`config.mk`:
```
export PLATFORM = asap7
export DESIGN_NAME = cfg_streamer
export DESIGN_NICKNAME = d
export VERILOG_FILES = /design/src/rtl/atto_cfg_pkg.sv /design/src/rtl/cfg_streamer.sv
export SDC_FILE = /design/constraint.sdc
export NUM_CORES = 1
export LEC_CHECK = 0
export BUFFER_PORTS_ARGS = -buffer_cell BUFx2_ASAP7_75t_R
export CORE_MARGIN = 1
export CORE_UTILIZATION = 35
export CORNER = TC
export CTS_CLUSTER_SIZE = 12
export DETAILED_ROUTE_END_ITERATION = 8
export SKIP_LAST_GASP = 1
export SLEW_MARGIN = 20
export SYNTH_ARGS = -nofsm -noshare
export SYNTH_HDL_FRONTEND = slang
export SYNTH_SLANG_ARGS = --single-unit
export TNS_END_PERCENT = 50
```
`constraint.sdc`:
```
# times in ps, capacitances in fF
create_clock -name clk_i -period 440 [get_ports clk_i]
set_clock_uncertainty 20 [all_clocks]
set_input_delay 88 -clock clk_i [delete_from_list [all_inputs] [get_ports clk_i]]
set_output_delay 88 -clock clk_i [all_outputs]
set_load 0.5 [all_outputs]
```
`src/rtl/atto_cfg_pkg.sv`:
```
// Shared constants for the atto-FPGA configuration byte protocol.
// Imported by both the streamer and the receiving unit.
package atto_cfg_pkg;

  localparam logic [7:0] CMD_OUT       = 8'h7F;
  localparam logic [7:0] IDLE_BYTE     = 8'h00;
  localparam int unsigned CMD_BLOCK_BIT = 7;

  localparam logic [1:0] CFG_X  = 2'd0;
  localparam logic [1:0] CFG_Y  = 2'd1;
  localparam logic [1:0] CFG_AB = 2'd2;
  localparam logic [1:0] CFG_CX = 2'd3;

  localparam int unsigned NUM_LAYERS = 4;
  localparam int unsigned NUM_BITS   = 8;

  typedef logic [1:0] state_t;
  localparam state_t StIdle = 2'd0;
  localparam state_t StCmd  = 2'd1;
  localparam state_t StData = 2'd2;
  localparam state_t StGap  = 2'd3;

  function automatic logic [7:0] block_cmd(input logic [1:0] layer, input logic [2:0] bits,
                                           input logic [1:0] cfg);
    return {1'b1, layer, bits, cfg};
  endfunction

endpackage

```
`src/rtl/cfg_streamer.sv`:
```
// Serialises configuration records into the unit's command/data byte stream and can run a
// self-timed sweep that zeroes every block entry and the output mask.
module cfg_streamer
  import atto_cfg_pkg::*;
#(
  parameter int unsigned GAP = 0
) (
  input  logic       clk_i,
  input  logic       rst_i,
  input  logic       rec_valid_i,
  output logic       rec_ready_o,
  input  logic       rec_kind_i,
  input  logic [6:0] rec_addr_i,
  input  logic [7:0] rec_data_i,
  input  logic       clear_req_i,
  output logic       busy_o,
  output logic       done_o,
  output logic [7:0] cfg_out_o
);

  localparam logic [3:0] GapLast = 4'(GAP) - 4'd1;

  state_t     state_q, state_d;
  logic [7:0] cmd_q, cmd_d;
  logic [7:0] dat_q, dat_d;
  logic [7:0] out_q, out_d;
  logic [6:0] addr_q, addr_d;
  logic [3:0] gap_q, gap_d;
  logic       mask_q, mask_d;
  logic       sweep_q, sweep_d;
  logic       done_q, done_d;
  logic       accept, do_load, do_adv, do_fin;

  // A clear request in IDLE pre-empts a record offered in the same cycle.
  assign rec_ready_o = ((state_q == StIdle) && !clear_req_i) ||
                       ((state_q == StData) && (GAP == 0) && !sweep_q);
  assign accept      = rec_valid_i && rec_ready_o;
  assign busy_o      = (state_q != StIdle);
  assign done_o      = done_q;
  assign cfg_out_o   = out_q;

  always_comb begin
    state_d = state_q;
    cmd_d   = cmd_q;
    dat_d   = dat_q;
    addr_d  = addr_q;
    gap_d   = gap_q;
    mask_d  = mask_q;
    sweep_d = sweep_q;
    done_d  = 1'b0;
    do_load = 1'b0;
    do_adv  = 1'b0;
    do_fin  = 1'b0;

    unique case (state_q)
      StIdle: begin
        if (clear_req_i) begin
          sweep_d = 1'b1;
          mask_d  = 1'b0;
          addr_d  = '0;
          cmd_d   = block_cmd(2'd0, 3'd0, 2'd0);
          dat_d   = IDLE_BYTE;
          state_d = StCmd;
        end else if (accept) begin
          do_load = 1'b1;
        end
      end
      StCmd: state_d = StData;
      StData: begin
        if (GAP != 0) begin
          state_d = StGap;
          gap_d   = GapLast;
        end else if (sweep_q) begin
          do_fin = mask_q;
          do_adv = !mask_q;
        end else if (accept) begin
          do_load = 1'b1;
        end else begin
          state_d = StIdle;
        end
      end
      StGap: begin
        if (gap_q != 4'd0) begin
          gap_d = gap_q - 4'd1;
        end else if (sweep_q) begin
          do_fin = mask_q;
          do_adv = !mask_q;
        end else begin
          state_d = StIdle;
        end
      end
      default: state_d = StIdle;
    endcase

    if (do_load) begin
      cmd_d   = rec_kind_i ? CMD_OUT : block_cmd(rec_addr_i[6:5], rec_addr_i[4:2], rec_addr_i[1:0]);
      dat_d   = rec_data_i;
      state_d = StCmd;
    end
    // Sweep walks block addresses upward, then finishes with the output-mask record.
    if (do_adv) begin
      state_d = StCmd;
      if (addr_q == 7'h7F) begin
        mask_d = 1'b1;
        cmd_d  = CMD_OUT;
      end else begin
        addr_d = addr_q + 7'd1;
        cmd_d  = {1'b1, addr_q + 7'd1};
      end
    end
    if (do_fin) begin
      state_d = StIdle;
      sweep_d = 1'b0;
      mask_d  = 1'b0;
      done_d  = 1'b1;
    end

    unique case (state_d)
      StCmd:   out_d = cmd_d;
      StData:  out_d = dat_q;
      default: out_d = IDLE_BYTE;
    endcase
  end

  always_ff @(posedge clk_i) begin
    if (rst_i) begin
      state_q <= StIdle;
      cmd_q   <= IDLE_BYTE;
      dat_q   <= IDLE_BYTE;
      out_q   <= IDLE_BYTE;
      addr_q  <= '0;
      gap_q   <= '0;
      mask_q  <= 1'b0;
      sweep_q <= 1'b0;
      done_q  <= 1'b0;
    end else begin
      state_q <= state_d;
      cmd_q   <= cmd_d;
      dat_q   <= dat_d;
      out_q   <= out_d;
      addr_q  <= addr_d;
      gap_q   <= gap_d;
      mask_q  <= mask_d;
      sweep_q <= sweep_d;
      done_q  <= done_d;
    end
  end

endmodule

```
; ---- Word-level counts from Yosys, hierarchy flattened
; Cells that the tools add are included.
[totals]
output_inout_bits = 11
input_bits = 20
regBits = 40
elab_cells = 71
[op_classes]
eq_ne = 6
muxes = 38
add_sub_neg = 2
reduce_logical = 16
[op_table]
columns = op, count
row1 = 8-bit two-way mux, 9
row2 = 7-bit two-way mux, 4
row3 = 2-bit two-way mux, 8
row4 = 8-bit one-hot mux with 2 select lines, 1
row5 = 1-bit two-way mux, 12
row6 = 2-bit one-hot mux with 4 select lines, 1
row7 = 7-bit by 1-bit adder with 7-bit output (second input constant), 1
row8 = 7-bit equality test (second input constant), 1
row9 = 2-bit equality test (second input constant), 3
row10 = 1-bit one-hot mux with 2 select lines, 3
row11 = 2-bit AND reduction, 3
row12 = 2-bit nonzero test, 3
row13 = 2-bit by 1-bit equality test with 1-bit output (second input constant), 2
row14 = 4-bit nonzero test, 1
row15 = 4-bit by 1-bit subtractor with 4-bit output (second input constant), 1
row16 = 1-bit logical AND, 3
row17 = 1-bit zero test, 3
row18 = 2-bit zero test, 1
row19 = 2-bit OR reduction, 1
row20 = 1-bit logical OR, 1

; ---- Longest topological paths before layout
; Gate-level depths: netlist of the first run.
[depth]
word_depth = 12
ltp_mapped = 8
depth_no_buf = 5

; ---- Least setup slack after synthesis of the first run
; OpenSTA, ideal clock, no wires.
[synth_path]
path_kind = reg2reg
from = register addr_q[0]
to = register out_q[2], in the netlist cfg_out_o[2]
required_time_ps = 398.9
setup_ps = 21.1
setup_slack_ps = 109.6
n_path_buf = 1
period_less_slack_ps = 330.4
t_arrival_ps = 289.3
path_stages_with_launch = 7
path_cell_list = DFFHQNx1 > OR4x2 > OR3x1 > OR4x1 > BUFx6f > OA211x2 > OAI22x1
[synth_between]
elab_chain_cells = 4
elab_cells_between_ends = 5
cone_classes = add/sub (1) / eq/ne (1) / mux (3)
[synth_lines]
columns = element, line_no
row1 = from (decl), cfg_streamer.sv:27  ; logic [6:0] addr_q, addr_d;
row2 = from (signal assigned), cfg_streamer.sv:141  ; addr_q <= addr_d;
row3 = 7-bit by 1-bit adder with 7-bit output or 7-bit equality test (tied branches), "cfg_streamer.sv:108, cfg_streamer.sv:103"
row4 = 8-bit two-way mux *, cfg_streamer.sv:103  ; if (addr_q == 7'h7F) begin
row5 = 8-bit two-way mux *, cfg_streamer.sv:101  ; if (do_adv) begin
row6 = 8-bit one-hot mux with 2 select lines *, cfg_streamer.sv:118  ; unique case (state_d)
row7 = to (signal assigned), cfg_streamer.sv:140  ; out_q <= out_d;
row8 = to (decl), cfg_streamer.sv:26  ; logic [7:0] out_q, out_d;
; Every way passes the cells marked *; elsewhere a longest branch is shown, timed or not.
; A chain may end at the register's enable or synchronous reset.

; ---- Final worst setup path of the first run
[layout_path]
from = register addr_q[0]
to = register out_q[3], in the netlist cfg_out_o[3]
; Same word-level chain as after synthesis.

==> metrics.md, run 1 <==
| Metric | Value |
|---|---|
| Count of input and output buffers | 30 |
| Largest net degree at the start of global routing | 28 |
| RSZ-0062 raised after global routing | false |
| Worst setup path endpoint | cfg_out_o[3] |
| Via Count | 1994 |
| Number of nets with antenna violations after routing | 0 |
| Yosys warns | 1 |
| CTS tree | built |
| Count of cell types in the netlist | 29 |
| Share of synthesized area occupied by flip-flops and latches | 40.1% |
| Average vias per placed instance | 6.41 |
| Max-slew headroom at the worst pin | 64.9% |
| Netlist Area Pre-Place | 29.1 sq um |
| Origin of the worst setup path | addr_q[0] |
| Synthesized netlist cell count | 219 |
| Arrival @ worst endpoint | 388 ps |
| Chip width | 11.1 um |
| Startpoint-to-endpoint class of the critical path | reg -> reg |
| Finish-stage setup viols | 0 |
| Sum of internal, switching and leakage power | 210 uW |
| Length of the first detailed-routing pass in iterations | 2 |
| Final number of max-transition violations | 0 |
| CP Data Required Time | 458 ps |
| Fmax | 2.70 GHz |
| Leakage power figure | 27.8 nW |
| Total negative setup slack | 0 ps |
| Routed length on M4 | 36 um |
| Global router's overall resource usage | 5.31% |
| Flops & latches, synth | 40 |
| Number of H-tree levels | 2 |
| Die H | 11.1 um |
| Clock sink total | 40 |
| Power per Cell Area | 6370 mW/mm^2 |
| Final hold vios | 0 |
| Vias in the first global route | 1822 |
| DIE AREA | 124 sq um |
| Synthesized area divided by synthesized cell count | 0.133 sq um |
| R2r worst-path depth | 5 |
| HPWL reported at the end of detailed placement | 371 um |
| Number of nets at the end of the flow | 265 |
| Terminus of the critical flop-to-flop path | cfg_out_o[3] |
| Clock latency on the worst-skew pair | 53 ps |
| Source of the worst register-to-register timing path | addr_q[0] |
| Total wirelength of the detailed-routed design | 516 um |
| Clock tree root driver cell | BUFx2_ASAP7_75t_R |
| Cts-stage hold buffer count | 0 |
| Minimum hold slack | 27.0 ps |
| Final weighted congestion in routability-driven placement | 0.515 |
| Top-level port count | 31 |
| Number of DRC violations after detailed-routing iteration 0 | 23 |
| Worst setup EP type | flop |
| Total of fill cells in the finished design | 400 |
| Net Count, Synth | 239 |
| Post_cts resized | 0 |
| Max-cap violation count | 0 |
| Slew @ Worst Pin | 112 ps |
| Placeable Area | 80.8 sq um |
| Routed length on M3 | 238 um |
| Clock transition at the registers of the reported paths | 37 ps |
| Antenna fix cells | 0 |
| First-pass GRT wire length | 836 um |
| TritonCTS buffer count | 5 |
| Total number of placement rows | 33 |
| Largest vdd supply drop | 0.00162 V |
| Post-DR wirelength/cell | 1.66 um |
| Top fanout value on the critical path | 12 |
| Result of the run | finished clean |
| Wire length on M2 | 223 um |
| Ratio of cells with drive above 1 in the final layout | 33.1% |
| Area growth from synthesis to layout | 13.1% |
| Setup slack on the worst flop-to-flop path | 70 ps |
| Tcrit/Tclk final | 84.0% |
| Starting density of the core | 36.0% |
| Startpoint types | flop |
| Number of buffers between clock root and the deepest sink | 2 |
| Setup repair bufs after CTS | 0 |
| DRC viols | 0 |
| Tmin final | 370 ps |
| Type of the tightest min-delay check | reg -> reg |
| GRT overflow | 0 |
[per-layer routing]
layer | vias to the layer above | share of wire (%) | GRT usage (%)
M1 | 794 | - | -
M2 | 1089 | 43 | 12.3
M3 | 90 | 46 | 9.99
M4 | 21 | 7.0 | 1.83
M5 | 0 | 3.1 | 1.83
M6 | 0 | 0 | 0
M7 | - | 0 | 0
[worst max-delay path, stage by stage (launching register included)]
cell	delay, ps
DFFHQNx1_ASAP7_75t_R	78
OR4x2_ASAP7_75t_R	63
OR3x1_ASAP7_75t_R	41
OR4x1_ASAP7_75t_R	73
OA211x2_ASAP7_75t_R	64
OAI22x1_ASAP7_75t_R	13
[cell usage after synthesis, drive strengths merged]
| cell type | count | area (sq um) |
|---|---|---|
| DFFHQN | 40 | 11.7 |
| NAND2 | 22 | 1.92 |
| INV | 20 | 0.875 |
| NOR2 | 20 | 1.75 |
| AOI21 | 16 | 1.87 |
| OR3 | 14 | 1.22 |
| BUF | 13 | 1.11 |
| OA211 | 9 | 1.05 |
| OAI22 | 9 | 1.31 |
| OR2 | 9 | 0.787 |
| AO21 | 7 | 0.612 |
| OA21 | 7 | 0.714 |
| OA22 | 5 | 0.729 |
| AND2 | 4 | 0.350 |
| AND3 | 4 | 0.350 |
| OR4 | 4 | 0.437 |
| XNOR2 | 4 | 0.642 |
| OAI21 | 3 | 0.350 |
| AND4 | 2 | 0.204 |
| AND5 | 1 | 0.117 |
| AO31 | 1 | 0.233 |
| AOI211 | 1 | 0.175 |
| AOI22 | 1 | 0.146 |
| NAND3 | 1 | 0.160 |
| NOR3 | 1 | 0.160 |
| XOR2 | 1 | 0.160 |
[state kept, by name, indices dropped and copies added, names as in the netlist]
name,count
addr_q,7
cmd_q,8
gap_q,4
sweep_q,1
mask_q,1
state_q,2
dat_q,8
done_o,1
cfg_out_o,8
[layout by cell type, fill, tap and decap left out, drive strengths merged, types with 2 or more instances in the layout]
cell type,synthesis,final
DFFHQN,40,40
BUF,13,39
NAND2,22,22
INV,20,20
NOR2,20,20
AOI21,16,16
OR3,14,14
OA211,9,9
OR2,9,9
OAI22,9,9
OA21,7,7
AO21,7,7
OA22,5,5
AND3,4,4
AND2,4,4
XNOR2,4,4
OR4,4,4
OAI21,3,3
AND4,2,2
[stage by stage]
| stage | setup slack [ps] | cell area (sq um) | std cells | util (%) |
|---|---|---|---|---|
| after floorplan | 110 | 29.1 | 219 | - |
| after global placement | 80.1 | 32.3 | 304 | 39.9 |
| after detailed placement | 75.3 | 32.3 | 304 | 39.9 |
| after CTS | 70.6 | 32.9 | 311 | 40.7 |
| after global routing | 60.8 | 32.9 | 311 | 40.7 |
| final | 70.3 | 32.9 | 311 | 40.7 |
[kinds of logic (layout without fill, tap and decap cells)]
| group | Yosys count | after routing | share of synthesized area (%) |
|---|---|---|---|
| simple gates | 82 | 82 | 25.7 |
| compound gates | 59 | 59 | 24.7 |
| flops | 40 | 40 | 40.1 |
| buf+inv | 33 | 59 | 6.81 |
| xor+xnor | 5 | 5 | 2.76 |
[report_power, final]
group	switching [mW]	leakage, nW	internal, mW	total, mW
clock network	0.0334	0.716	0.0234	0.0567
registers	0.00349	8.86	0.114	0.118
logic	0.0200	18.2	0.0153	0.0354
[layout make-up]
type                            count  area, sq um  share of cell area, %
Multi-Input combinational cell    146         15.5                   46.9
Inverter                           20        0.875                   2.66
Tap cell                           66         1.92                   5.85
Timing Repair Buffer               32         2.36                   7.17
Clock buffer                        7        0.642                   1.95
Sequential cell                    40         11.7                   35.4
[worst min path at each step]
stage	startpoint	to	slack (ps)	cells after the start
final	dat_q[1]	cfg_out_o[1]	27	1
after global routing	dat_q[1]	cfg_out_o[1]	30	1
after CTS	dat_q[1]	cfg_out_o[1]	28	1
after detailed placement	dat_q[5]	cfg_out_o[5]	32	1
after global placement	dat_q[6]	cfg_out_o[6]	32	1
after floorplan	dat_q[7]	cfg_out_o[7]	30	1
Power figures use the tool's default switching activity.
==> run 2, diff against run 1 <==
--- a/config.mk
+++ b/config.mk
@@ -5,6 +5,7 @@
 export SDC_FILE = /design/constraint.sdc
 export NUM_CORES = 1
 export LEC_CHECK = 0
+export ABC_AREA = 1
 export BUFFER_PORTS_ARGS = -buffer_cell BUFx2_ASAP7_75t_R
 export CORE_MARGIN = 1
 export CORE_UTILIZATION = 35
==> constraint.sdc (replaced) <==
# times in ps, capacitances in fF
create_clock -name clk_i -period 380 [get_ports clk_i]
set_clock_uncertainty 20 [all_clocks]
set_input_delay 76 -clock clk_i [delete_from_list [all_inputs] [get_ports clk_i]]
set_output_delay 76 -clock clk_i [all_outputs]
set_load 0.5 [all_outputs]
==> run 2 against run 1 <==
Compared with the run above:
- die area up 5.8%
- clock power up 15%
- via count down 1.5%
- largest cell class unchanged
- count of clock-buffer cells in the layout unchanged
- cell count up 12%
- routed wire length down 5.8%
- largest power group unchanged
==> metrics.md, run 2 <==
| Metric | Value |
|---|---|
| Tcrit/Tclk final | 84.9% (was 84.0%) |
| Storage element area | 11.7 sq um (unchanged) |
| Area post-placement | 34.7 sq um (was 32.3 sq um) |
| Sequential share of power | 53.9% (was 56.1%) |
| Average vias per placed instance | 5.66 (was 6.41) |
| Synthesized netlist cell count | 247 (was 219) |
| Clock latency on the worst-skew pair | 53 ps (about the same) |
| Global router's overall resource usage | 4.87% (was 5.31%) |
| Total wirelength of the detailed-routed design | 486 um (was 516 um) |
| Max-slew headroom at the worst pin | 61.2% (was 64.9%) |
| DRC viols | 0 (unchanged) |
| Antenna fix cells | 0 (unchanged) |
| Final hold vios | 0 (unchanged) |
| Startpoint types | flop (unchanged) |
| Origin of the worst setup path | gap_q[0] (was addr_q[0]) |
| Fmax | 3.10 GHz (was 2.70 GHz) |
| Adder and majority cell fraction of the synthesized area | 0% (unchanged) |
| Length of the first detailed-routing pass in iterations | 3 (was 2) |
| Internal Pwr Total | 177 uW (was 153 uW) |
| Final design utilization | 40.9% (was 40.7%) |
| Clock network power share | 26.3% (was 27.1%) |
| Placeable Area | 86.3 sq um (was 80.8 sq um) |
| Net switching component of the power | 70.6 uW (was 56.9 uW) |
| Area growth from synthesis to layout | 13.3% (was 13.1%) |
| Portion of synthesized cell area occupied by the leading cell type | 37.4% (was 40.1%) |
| Post-synthesis compound-gate area fraction | 27.6% (was 24.7%) |
| Power per Cell Area | 7010 mW/mm^2 (was 6370 mW/mm^2) |
| Biggest area consumer among synthesized cells | DFFHQNx1_ASAP7_75t_R (unchanged) |
| Setup repair bufs after CTS | 0 (unchanged) |
| Count of cell types in the netlist | 24 (was 29) |
| Most frequently used cell type in the post-synthesis netlist | DFFHQNx1_ASAP7_75t_R (unchanged) |
| Result of the run | finished clean (unchanged) |
| Finish-stage setup viols | 0 (unchanged) |
| Number of nets at the end of the flow | 299 (was 265) |
| Starting density of the core | 36.1% (was 36.0%) |
| Net Count, Synth | 267 (was 239) |
| Worst setup path endpoint | cfg_out_o[4] (was cfg_out_o[3]) |
| GRT overflow | 0 (unchanged) |
| Main combinational cell family by area after synthesis | compound AO/OA/AOI/OAI gates (was simple AND/OR/NAND/NOR gates) |
| Clock tree root driver cell | BUFx2_ASAP7_75t_R (unchanged) |
| Leakage power figure | 30.6 nW (was 27.8 nW) |
| Top-level port count | 31 (unchanged) |
| TritonCTS buffer count | 5 (unchanged) |
| CP Data Required Time | 409 ps (was 458 ps) |
| Largest net degree at the start of global routing | 17 (was 28) |
| Via Count | 1965 (was 1994) |
| Startpoint-to-endpoint class of the critical path | reg -> reg (unchanged) |
| Synthesized-area fraction occupied by and/or/nand/nor cells | 23.1% (was 25.7%) |
| Setup slack on the worst flop-to-flop path | 57 ps (was 70 ps) |
| Most used DFF post-synth | DFFHQNx1_ASAP7_75t_R (unchanged) |
| Tmin final | 323 ps (was 370 ps) |
| Number of buffers between clock root and the deepest sink | 2 (unchanged) |
| Yosys warns | 1 (unchanged) |
| Synth async-reset ratio | 0% (unchanged) |
| HPWL reported at the end of detailed placement | 390 um (was 371 um) |
| Max-cap violation count | 0 (unchanged) |
| Wire length on M2 | 217 um (was 223 um) |
| Count of input and output buffers | 30 (unchanged) |
| R2r worst-path depth | 8 (was 5) |
| Cell area after layout | 35.3 sq um (was 32.9 sq um) |
| Source of the worst register-to-register timing path | gap_q[0] (was addr_q[0]) |
| Highest-count cells in the layout ignoring fill and taps | DFFHQNx1_ASAP7_75t_R (40), INVx1_ASAP7_75t_R (37), BUFx2_ASAP7_75t_R (36), NAND2x1_ASAP7_75t_R (25), AOI21x1_ASAP7_75t_R (23) (was DFFHQNx1_ASAP7_75t_R (40), BUFx2_ASAP7_75t_R (36), NAND2x1_ASAP7_75t_R (22), INVx1_ASAP7_75t_R (20), NOR2x1_ASAP7_75t_R (20)) |
| Sw frac | 28.5% (was 27.1%) |
| DIE AREA | 131 sq um (was 124 sq um) |
| Chip width | 11.4 um (was 11.1 um) |
| Top cells by instance count after synthesis | DFFHQNx1_ASAP7_75t_R (40), INVx1_ASAP7_75t_R (37), NAND2x1_ASAP7_75t_R (25), AOI21x1_ASAP7_75t_R (23) (was DFFHQNx1_ASAP7_75t_R (40), NAND2x1_ASAP7_75t_R (22), INVx1_ASAP7_75t_R (20), NOR2x1_ASAP7_75t_R (20), AOI21x1_ASAP7_75t_R (16)) |
| Vias in the first global route | 1859 (was 1822) |
| Total number of placement rows | 34 (was 33) |
| Post-synthesis xor/xnor area fraction | 2.57% (was 2.76%) |
| Final weighted congestion in routability-driven placement | 0.528 (was 0.515) |
| Post-DR wirelength/cell | 1.40 um (was 1.66 um) |
| Arrival @ worst endpoint | 351 ps (was 388 ps) |
| Total negative setup slack | 0 ps (unchanged) |
| Leading cell type in the layout, fill and taps excluded | DFFHQNx1_ASAP7_75t_R (unchanged) |
| CTS tree | built (unchanged) |
| Slew @ Worst Pin | 124 ps (was 112 ps) |
| Largest cells by area after synthesis | DFFHQNx1_ASAP7_75t_R (37%), AOI21x1_ASAP7_75t_R (8.6%), OAI21x1_ASAP7_75t_R (7.9%), NAND2x1_ASAP7_75t_R (7.0%), OA21x2_ASAP7_75t_R (6.2%) (was DFFHQNx1_ASAP7_75t_R (40%), NAND2x1_ASAP7_75t_R (6.6%), AOI21x1_ASAP7_75t_R (6.4%), NOR2x1_ASAP7_75t_R (6.0%), OAI22x1_ASAP7_75t_R (4.5%)) |
| RSZ-0062 raised after global routing | false (unchanged) |
| Synthesized area divided by synthesized cell count | 0.126 sq um (was 0.133 sq um) |
| Routed length on M3 | 210 um (was 238 um) |
| First-pass GRT wire length | 826 um (was 836 um) |
| Share of synthesized area occupied by flip-flops and latches | 37.4% (was 40.1%) |
| Ratio of cells with drive above 1 in the final layout | 32.3% (was 33.1%) |
| Clock transition at the registers of the reported paths | 34 ps (was 37 ps) |
| Die H | 11.4 um (was 11.1 um) |
| Routed length on M4 | 36 um (unchanged) |
| Number of DRC violations after detailed-routing iteration 0 | 26 (was 23) |
| Clock sink total | 40 (unchanged) |
| Sum of internal, switching and leakage power | 248 uW (was 210 uW) |
| Netlist Area Pre-Place | 31.2 sq um (was 29.1 sq um) |
| Flops & latches, synth | 40 (unchanged) |
| Final number of max-transition violations | 0 (unchanged) |
| Terminus of the critical flop-to-flop path | cfg_out_o[4] (was cfg_out_o[3]) |
| Total of fill cells in the finished design | 444 (was 400) |
| Area used by multi-input combinational logic | 16.6 sq um (was 15.5 sq um) |
| Post_cts resized | 0 (unchanged) |
| Worst setup EP type | flop (unchanged) |
| Cts-stage hold buffer count | 0 (unchanged) |
| Type of the tightest min-delay check | in -> reg (was reg -> reg) |
| Number of nets with antenna violations after routing | 0 (unchanged) |
| Top fanout value on the critical path | 13 (was 12) |
| Largest vdd supply drop | 0.00171 V (was 0.00162 V) |
| Number of H-tree levels | 2 (unchanged) |
| Combinational power share | 19.8% (was 16.9%) |
-- run 2: cell type report --
type	count	area share, %
clock buffer	7	1.82
timing repair buffer	35	7.43
inverter	39	5.16
tap	68	5.62
multi-input combinational	158	46.9
sequential	40	33.0
-- run 2: through the flow --
step,hold WS [ps],worst slack [ps],instances
after global placement,49.4,64.5,340
after floorplan,47.3,75.1,247
after CTS,12.8,59.9,347
after global routing,11.7,43.0,347
after detailed placement,49.9,62.3,340
final,13.9,57.5,347
-- run 2: power groups by stage --
| stage | logic (mW) | clock network (mW) | registers, mW |
|---|---|---|---|
| 3_5_place_dp | 0.0498 | 0 | 0.139 |
| 3_3_place_gp | 0.0497 | 0 | 0.139 |
| 5_1_grt | 0.0523 | 0.0698 | 0.134 |
| 4_1_cts | 0.0499 | 0.0667 | 0.133 |
| 2_1_floorplan | 0.0423 | 0 | 0.138 |
| 6_report | 0.0490 | 0.0651 | 0.133 |
-- run 2: critical path, stage by stage (launching register included) --
cell and delay, ps:
DFFHQNx1_ASAP7_75t_R 75, NAND2x1_ASAP7_75t_R 28, OAI21x1_ASAP7_75t_R 17, NAND2x1_ASAP7_75t_R 26
NOR2x1_ASAP7_75t_R 18, INVx1_ASAP7_75t_R 60, AOI21x1_ASAP7_75t_R 37, OAI21x1_ASAP7_75t_R 24
AOI21x1_ASAP7_75t_R 12
-- run 2: cell families after synthesis --
group                  Yosys count
XOR/XNOR                         5
buffers and inverters           49
AO/OA/AOI/OAI                   76
AND/OR/NAND/NOR                 77
flip-flops                      40
-- run 2: metal layers --
layer | vias up | global-route usage, % | share of wire [%]
M7 | - | 0 | 0
M3 | 71 | 8.76 | 43
M4 | 17 | 1.80 | 7.4
M1 | 850 | - | -
M6 | 0 | 0 | 0
M5 | 0 | 2.11 | 4.1
M2 | 1027 | 11.3 | 45
-- run 2: worst min-delay path by stage --
stage	startpoint	to	cells after the start
final	rst_i	state_q[1]	2
after CTS	rst_i	state_q[1]	2
after floorplan	dat_q[7]	cfg_out_o[7]	3
after detailed placement	dat_q[0]	cfg_out_o[0]	3
after global routing	rst_i	state_q[1]	2
after global placement	dat_q[1]	cfg_out_o[1]	3
==> run 3, diff against run 2 <==
--- a/config.mk
+++ b/config.mk
@@ -5,7 +5,7 @@
 export SDC_FILE = /design/constraint.sdc
 export NUM_CORES = 1
 export LEC_CHECK = 0
-export ABC_AREA = 1
+export ABC_AREA = 0
 export BUFFER_PORTS_ARGS = -buffer_cell BUFx2_ASAP7_75t_R
 export CORE_MARGIN = 1
 export CORE_UTILIZATION = 35
==> constraint.sdc (replaced) <==
# times in ps, capacitances in fF
create_clock -name clk_i -period 330 [get_ports clk_i]
set_clock_uncertainty 20 [all_clocks]
set_input_delay 66 -clock clk_i [delete_from_list [all_inputs] [get_ports clk_i]]
set_output_delay 66 -clock clk_i [all_outputs]
set_load 0.5 [all_outputs]
==> run 3 against run 2 <==
Compared with the run above:
- critical path depth shrank 3
- fmax grew 1.4%
- clock power grew 23%
- count of clock-buffer cells in the layout is the same
- via count grew 2.6%
- utilization grew 1.3 points
- flip-flop and latch count is the same
- setup slack lost 45 ps
- non-clock buffer count grew 9
- routed wire length grew 9.1%
- combinational power grew 1%
- cell count shrank 6.6%
- critical path type unchanged
- critical endpoint is now cfg_out_o[1]
- largest power group unchanged
==> metrics.md, run 3 (synthesis gave the netlist of run 1 again) <==
| Metric | Value |
|---|---|
| Result of the run | finished clean (unchanged) |
| Ratio of cells with drive above 1 in the final layout | 36.4% (was 32.3%) |
| Type of the tightest min-delay check | in -> reg (unchanged) |
| Wire length on M2 | 217 um (unchanged) |
| Clock sink total | 40 (unchanged) |
| Number of H-tree levels | 2 (unchanged) |
| Number of buffers between clock root and the deepest sink | 2 (unchanged) |
| DRC viols | 0 (unchanged) |
| Max-cap violation count | 0 (unchanged) |
| Startpoint-to-endpoint class of the critical path | reg -> reg (unchanged) |
| RSZ-0062 raised after global routing | false (unchanged) |
| Tmin final | 318 ps (was 323 ps) |
| Finish-stage setup viols | 0 (unchanged) |
| Vias in the first global route | 1892 (was 1859) |
| Number of nets at the end of the flow | 277 (was 299) |
| Top fanout value on the critical path | 11 (was 13) |
| Clock tree root driver cell | BUFx2_ASAP7_75t_R (unchanged) |
| Final weighted congestion in routability-driven placement | 0.518 (was 0.528) |
| Count of input and output buffers | 30 (unchanged) |
| Net switching component of the power | 79.3 uW (was 70.6 uW) |
| Die H | 11.1 um (was 11.4 um) |
| Arrival @ worst endpoint | 337 ps (was 351 ps) |
| DIE AREA | 124 sq um (was 131 sq um) |
| Setup repair bufs after CTS | 0 (unchanged) |
| HPWL reported at the end of detailed placement | 405 um (was 390 um) |
| Routed length on M3 | 251 um (was 210 um) |
| Power per Cell Area | 8380 mW/mm^2 (was 7010 mW/mm^2) |
| Combinational power share | 17.4% (was 19.8%) |
| Global router's overall resource usage | 5.58% (was 4.87%) |
| Number of DRC violations after detailed-routing iteration 0 | 49 (was 26) |
| Clock network power share | 28.0% (was 26.3%) |
| Startpoint types | flop (unchanged) |
| Antenna fix cells | 0 (unchanged) |
| Area post-placement | 33.4 sq um (was 34.7 sq um) |
| Highest-count cells in the layout ignoring fill and taps | DFFHQNx1_ASAP7_75t_R (40), BUFx2_ASAP7_75t_R (36), NAND2x1_ASAP7_75t_R (22), INVx1_ASAP7_75t_R (20), NOR2x1_ASAP7_75t_R (20) (was DFFHQNx1_ASAP7_75t_R (40), INVx1_ASAP7_75t_R (37), BUFx2_ASAP7_75t_R (36), NAND2x1_ASAP7_75t_R (25), AOI21x1_ASAP7_75t_R (23)) |
| Final number of max-transition violations | 0 (unchanged) |
| Largest vdd supply drop | 0.00219 V (was 0.00171 V) |
| Grt M4 use | 1.99% (was 1.80%) |
| Routed length on M4 | 43 um (was 36 um) |
| Slew @ Worst Pin | 114 ps (was 124 ps) |
| Sw frac | 27.8% (was 28.5%) |
| Clock transition at the registers of the reported paths | 39 ps (was 34 ps) |
| Minimum hold slack | 8.10 ps (was 13.9 ps) |
| Max-slew headroom at the worst pin | 64.4% (was 61.2%) |
| Tcrit/Tclk final | 96.4% (was 84.9%) |
| Area growth from synthesis to layout | 17.2% (was 13.3%) |
| Chip width | 11.1 um (was 11.4 um) |
| Placeable Area | 80.8 sq um (was 86.3 sq um) |
| Starting density of the core | 36.0% (was 36.1%) |
| Sequential share of power | 54.7% (was 53.9%) |
| Leakage power figure | 30.2 nW (was 30.6 nW) |
| Smallest setup slack after layout | 12.0 ps (was 57.5 ps) |
| Leading cell type in the layout, fill and taps excluded | DFFHQNx1_ASAP7_75t_R (unchanged) |
| Total negative setup slack | 0 ps (unchanged) |
| Length of the first detailed-routing pass in iterations | 4 (was 3) |
| Final design utilization | 42.2% (was 40.9%) |
| Via Count | 2016 (was 1965) |
| First-pass GRT wire length | 877 um (was 826 um) |
| Global-route track usage on M2 | 13.1% (was 11.3%) |
| TritonCTS buffer count | 5 (unchanged) |
| Top-level port count | 31 (unchanged) |
| Cts-stage hold buffer count | 0 (unchanged) |
| Worst-case setup slack after placement | 18.3 ps (was 62.3 ps) |
| Cell Count Post-Placement | 316 (was 340) |
| Clock latency on the worst-skew pair | 55 ps (was 53 ps) |
| CP Data Required Time | 349 ps (was 409 ps) |
| Average vias per placed instance | 6.22 (was 5.66) |
| CTS tree | built (unchanged) |
| Largest net degree at the start of global routing | 17 (unchanged) |
| Internal Pwr Total | 207 uW (was 177 uW) |
| Number of nets with antenna violations after routing | 0 (unchanged) |
| M3 layer usage reported by global route | 10.4% (was 8.76%) |
| Cell area after layout | 34.1 sq um (was 35.3 sq um) |
| Sum of internal, switching and leakage power | 286 uW (was 248 uW) |
| Most Used Layer, Global Route | M2 (unchanged) |
| Total wirelength of the detailed-routed design | 530 um (was 486 um) |
| Post-DR wirelength/cell | 1.64 um (was 1.40 um) |
| Post_cts resized | 0 (unchanged) |
| Fmax | 3.14 GHz (was 3.10 GHz) |
| Count of placed standard cells in the final layout, fillers left out | 324 (was 347) |
| Final hold vios | 0 (unchanged) |
| Total number of placement rows | 33 (was 34) |
| GRT overflow | 0 (unchanged) |
| Worst setup EP type | flop (unchanged) |
## run 3: path summary, 6_finish.rpt
path                                    start      endpoint  slack (ps)  cells past startpoint
worst max-delay path                addr_q[3]  cfg_out_o[1]          12                      5
worst min-delay path            rec_data_i[2]      dat_q[2]           8                      3
worst max register to register      addr_q[3]  cfg_out_o[1]          12                      5
worst min register to register       dat_q[6]  cfg_out_o[6]          30                      1
## run 3: layer usage
layer | up-vias | share of wire (%)
M1 | 819 | -
M2 | 1074 | 41
M3 | 97 | 47
M4 | 26 | 8.1
M5 | 0 | 3.2
M6 | 0 | 0
M7 | - | 0
## run 3: critical path, cell delays in order (launching register included)
cell and delay (ps):
DFFHQNx1_ASAP7_75t_R 63, OR4x2_ASAP7_75t_R 46, OR3x1_ASAP7_75t_R 37, OR4x1_ASAP7_75t_R 63
OA211x2_ASAP7_75t_R 60, OAI22x1_ASAP7_75t_R 13
## run 3: cell type report
type / instances / area (sq um)
Sequential cell: 40 / 11.7
Clock buffer: 7 / 0.642
Tap cell: 66 / 1.92
Multi-Input combinational cell: 146 / 15.5
Clock inverter: 1 / 0.0729
Timing Repair Buffer: 44 / 3.47
Fill cell: 439 / 46.7
Inverter: 20 / 0.875
## run 3: power groups by stage
stage / Clock [mW] / Sequential, mW / Combinational (mW)
after CTS: 0.0808 / 0.156 / 0.0501
final: 0.0799 / 0.156 / 0.0497
after floorplan: 0 / 0.161 / 0.0395
after global placement: 0 / 0.163 / 0.0500
after global routing: 0.0850 / 0.157 / 0.0523
after detailed placement: 0 / 0.163 / 0.0499
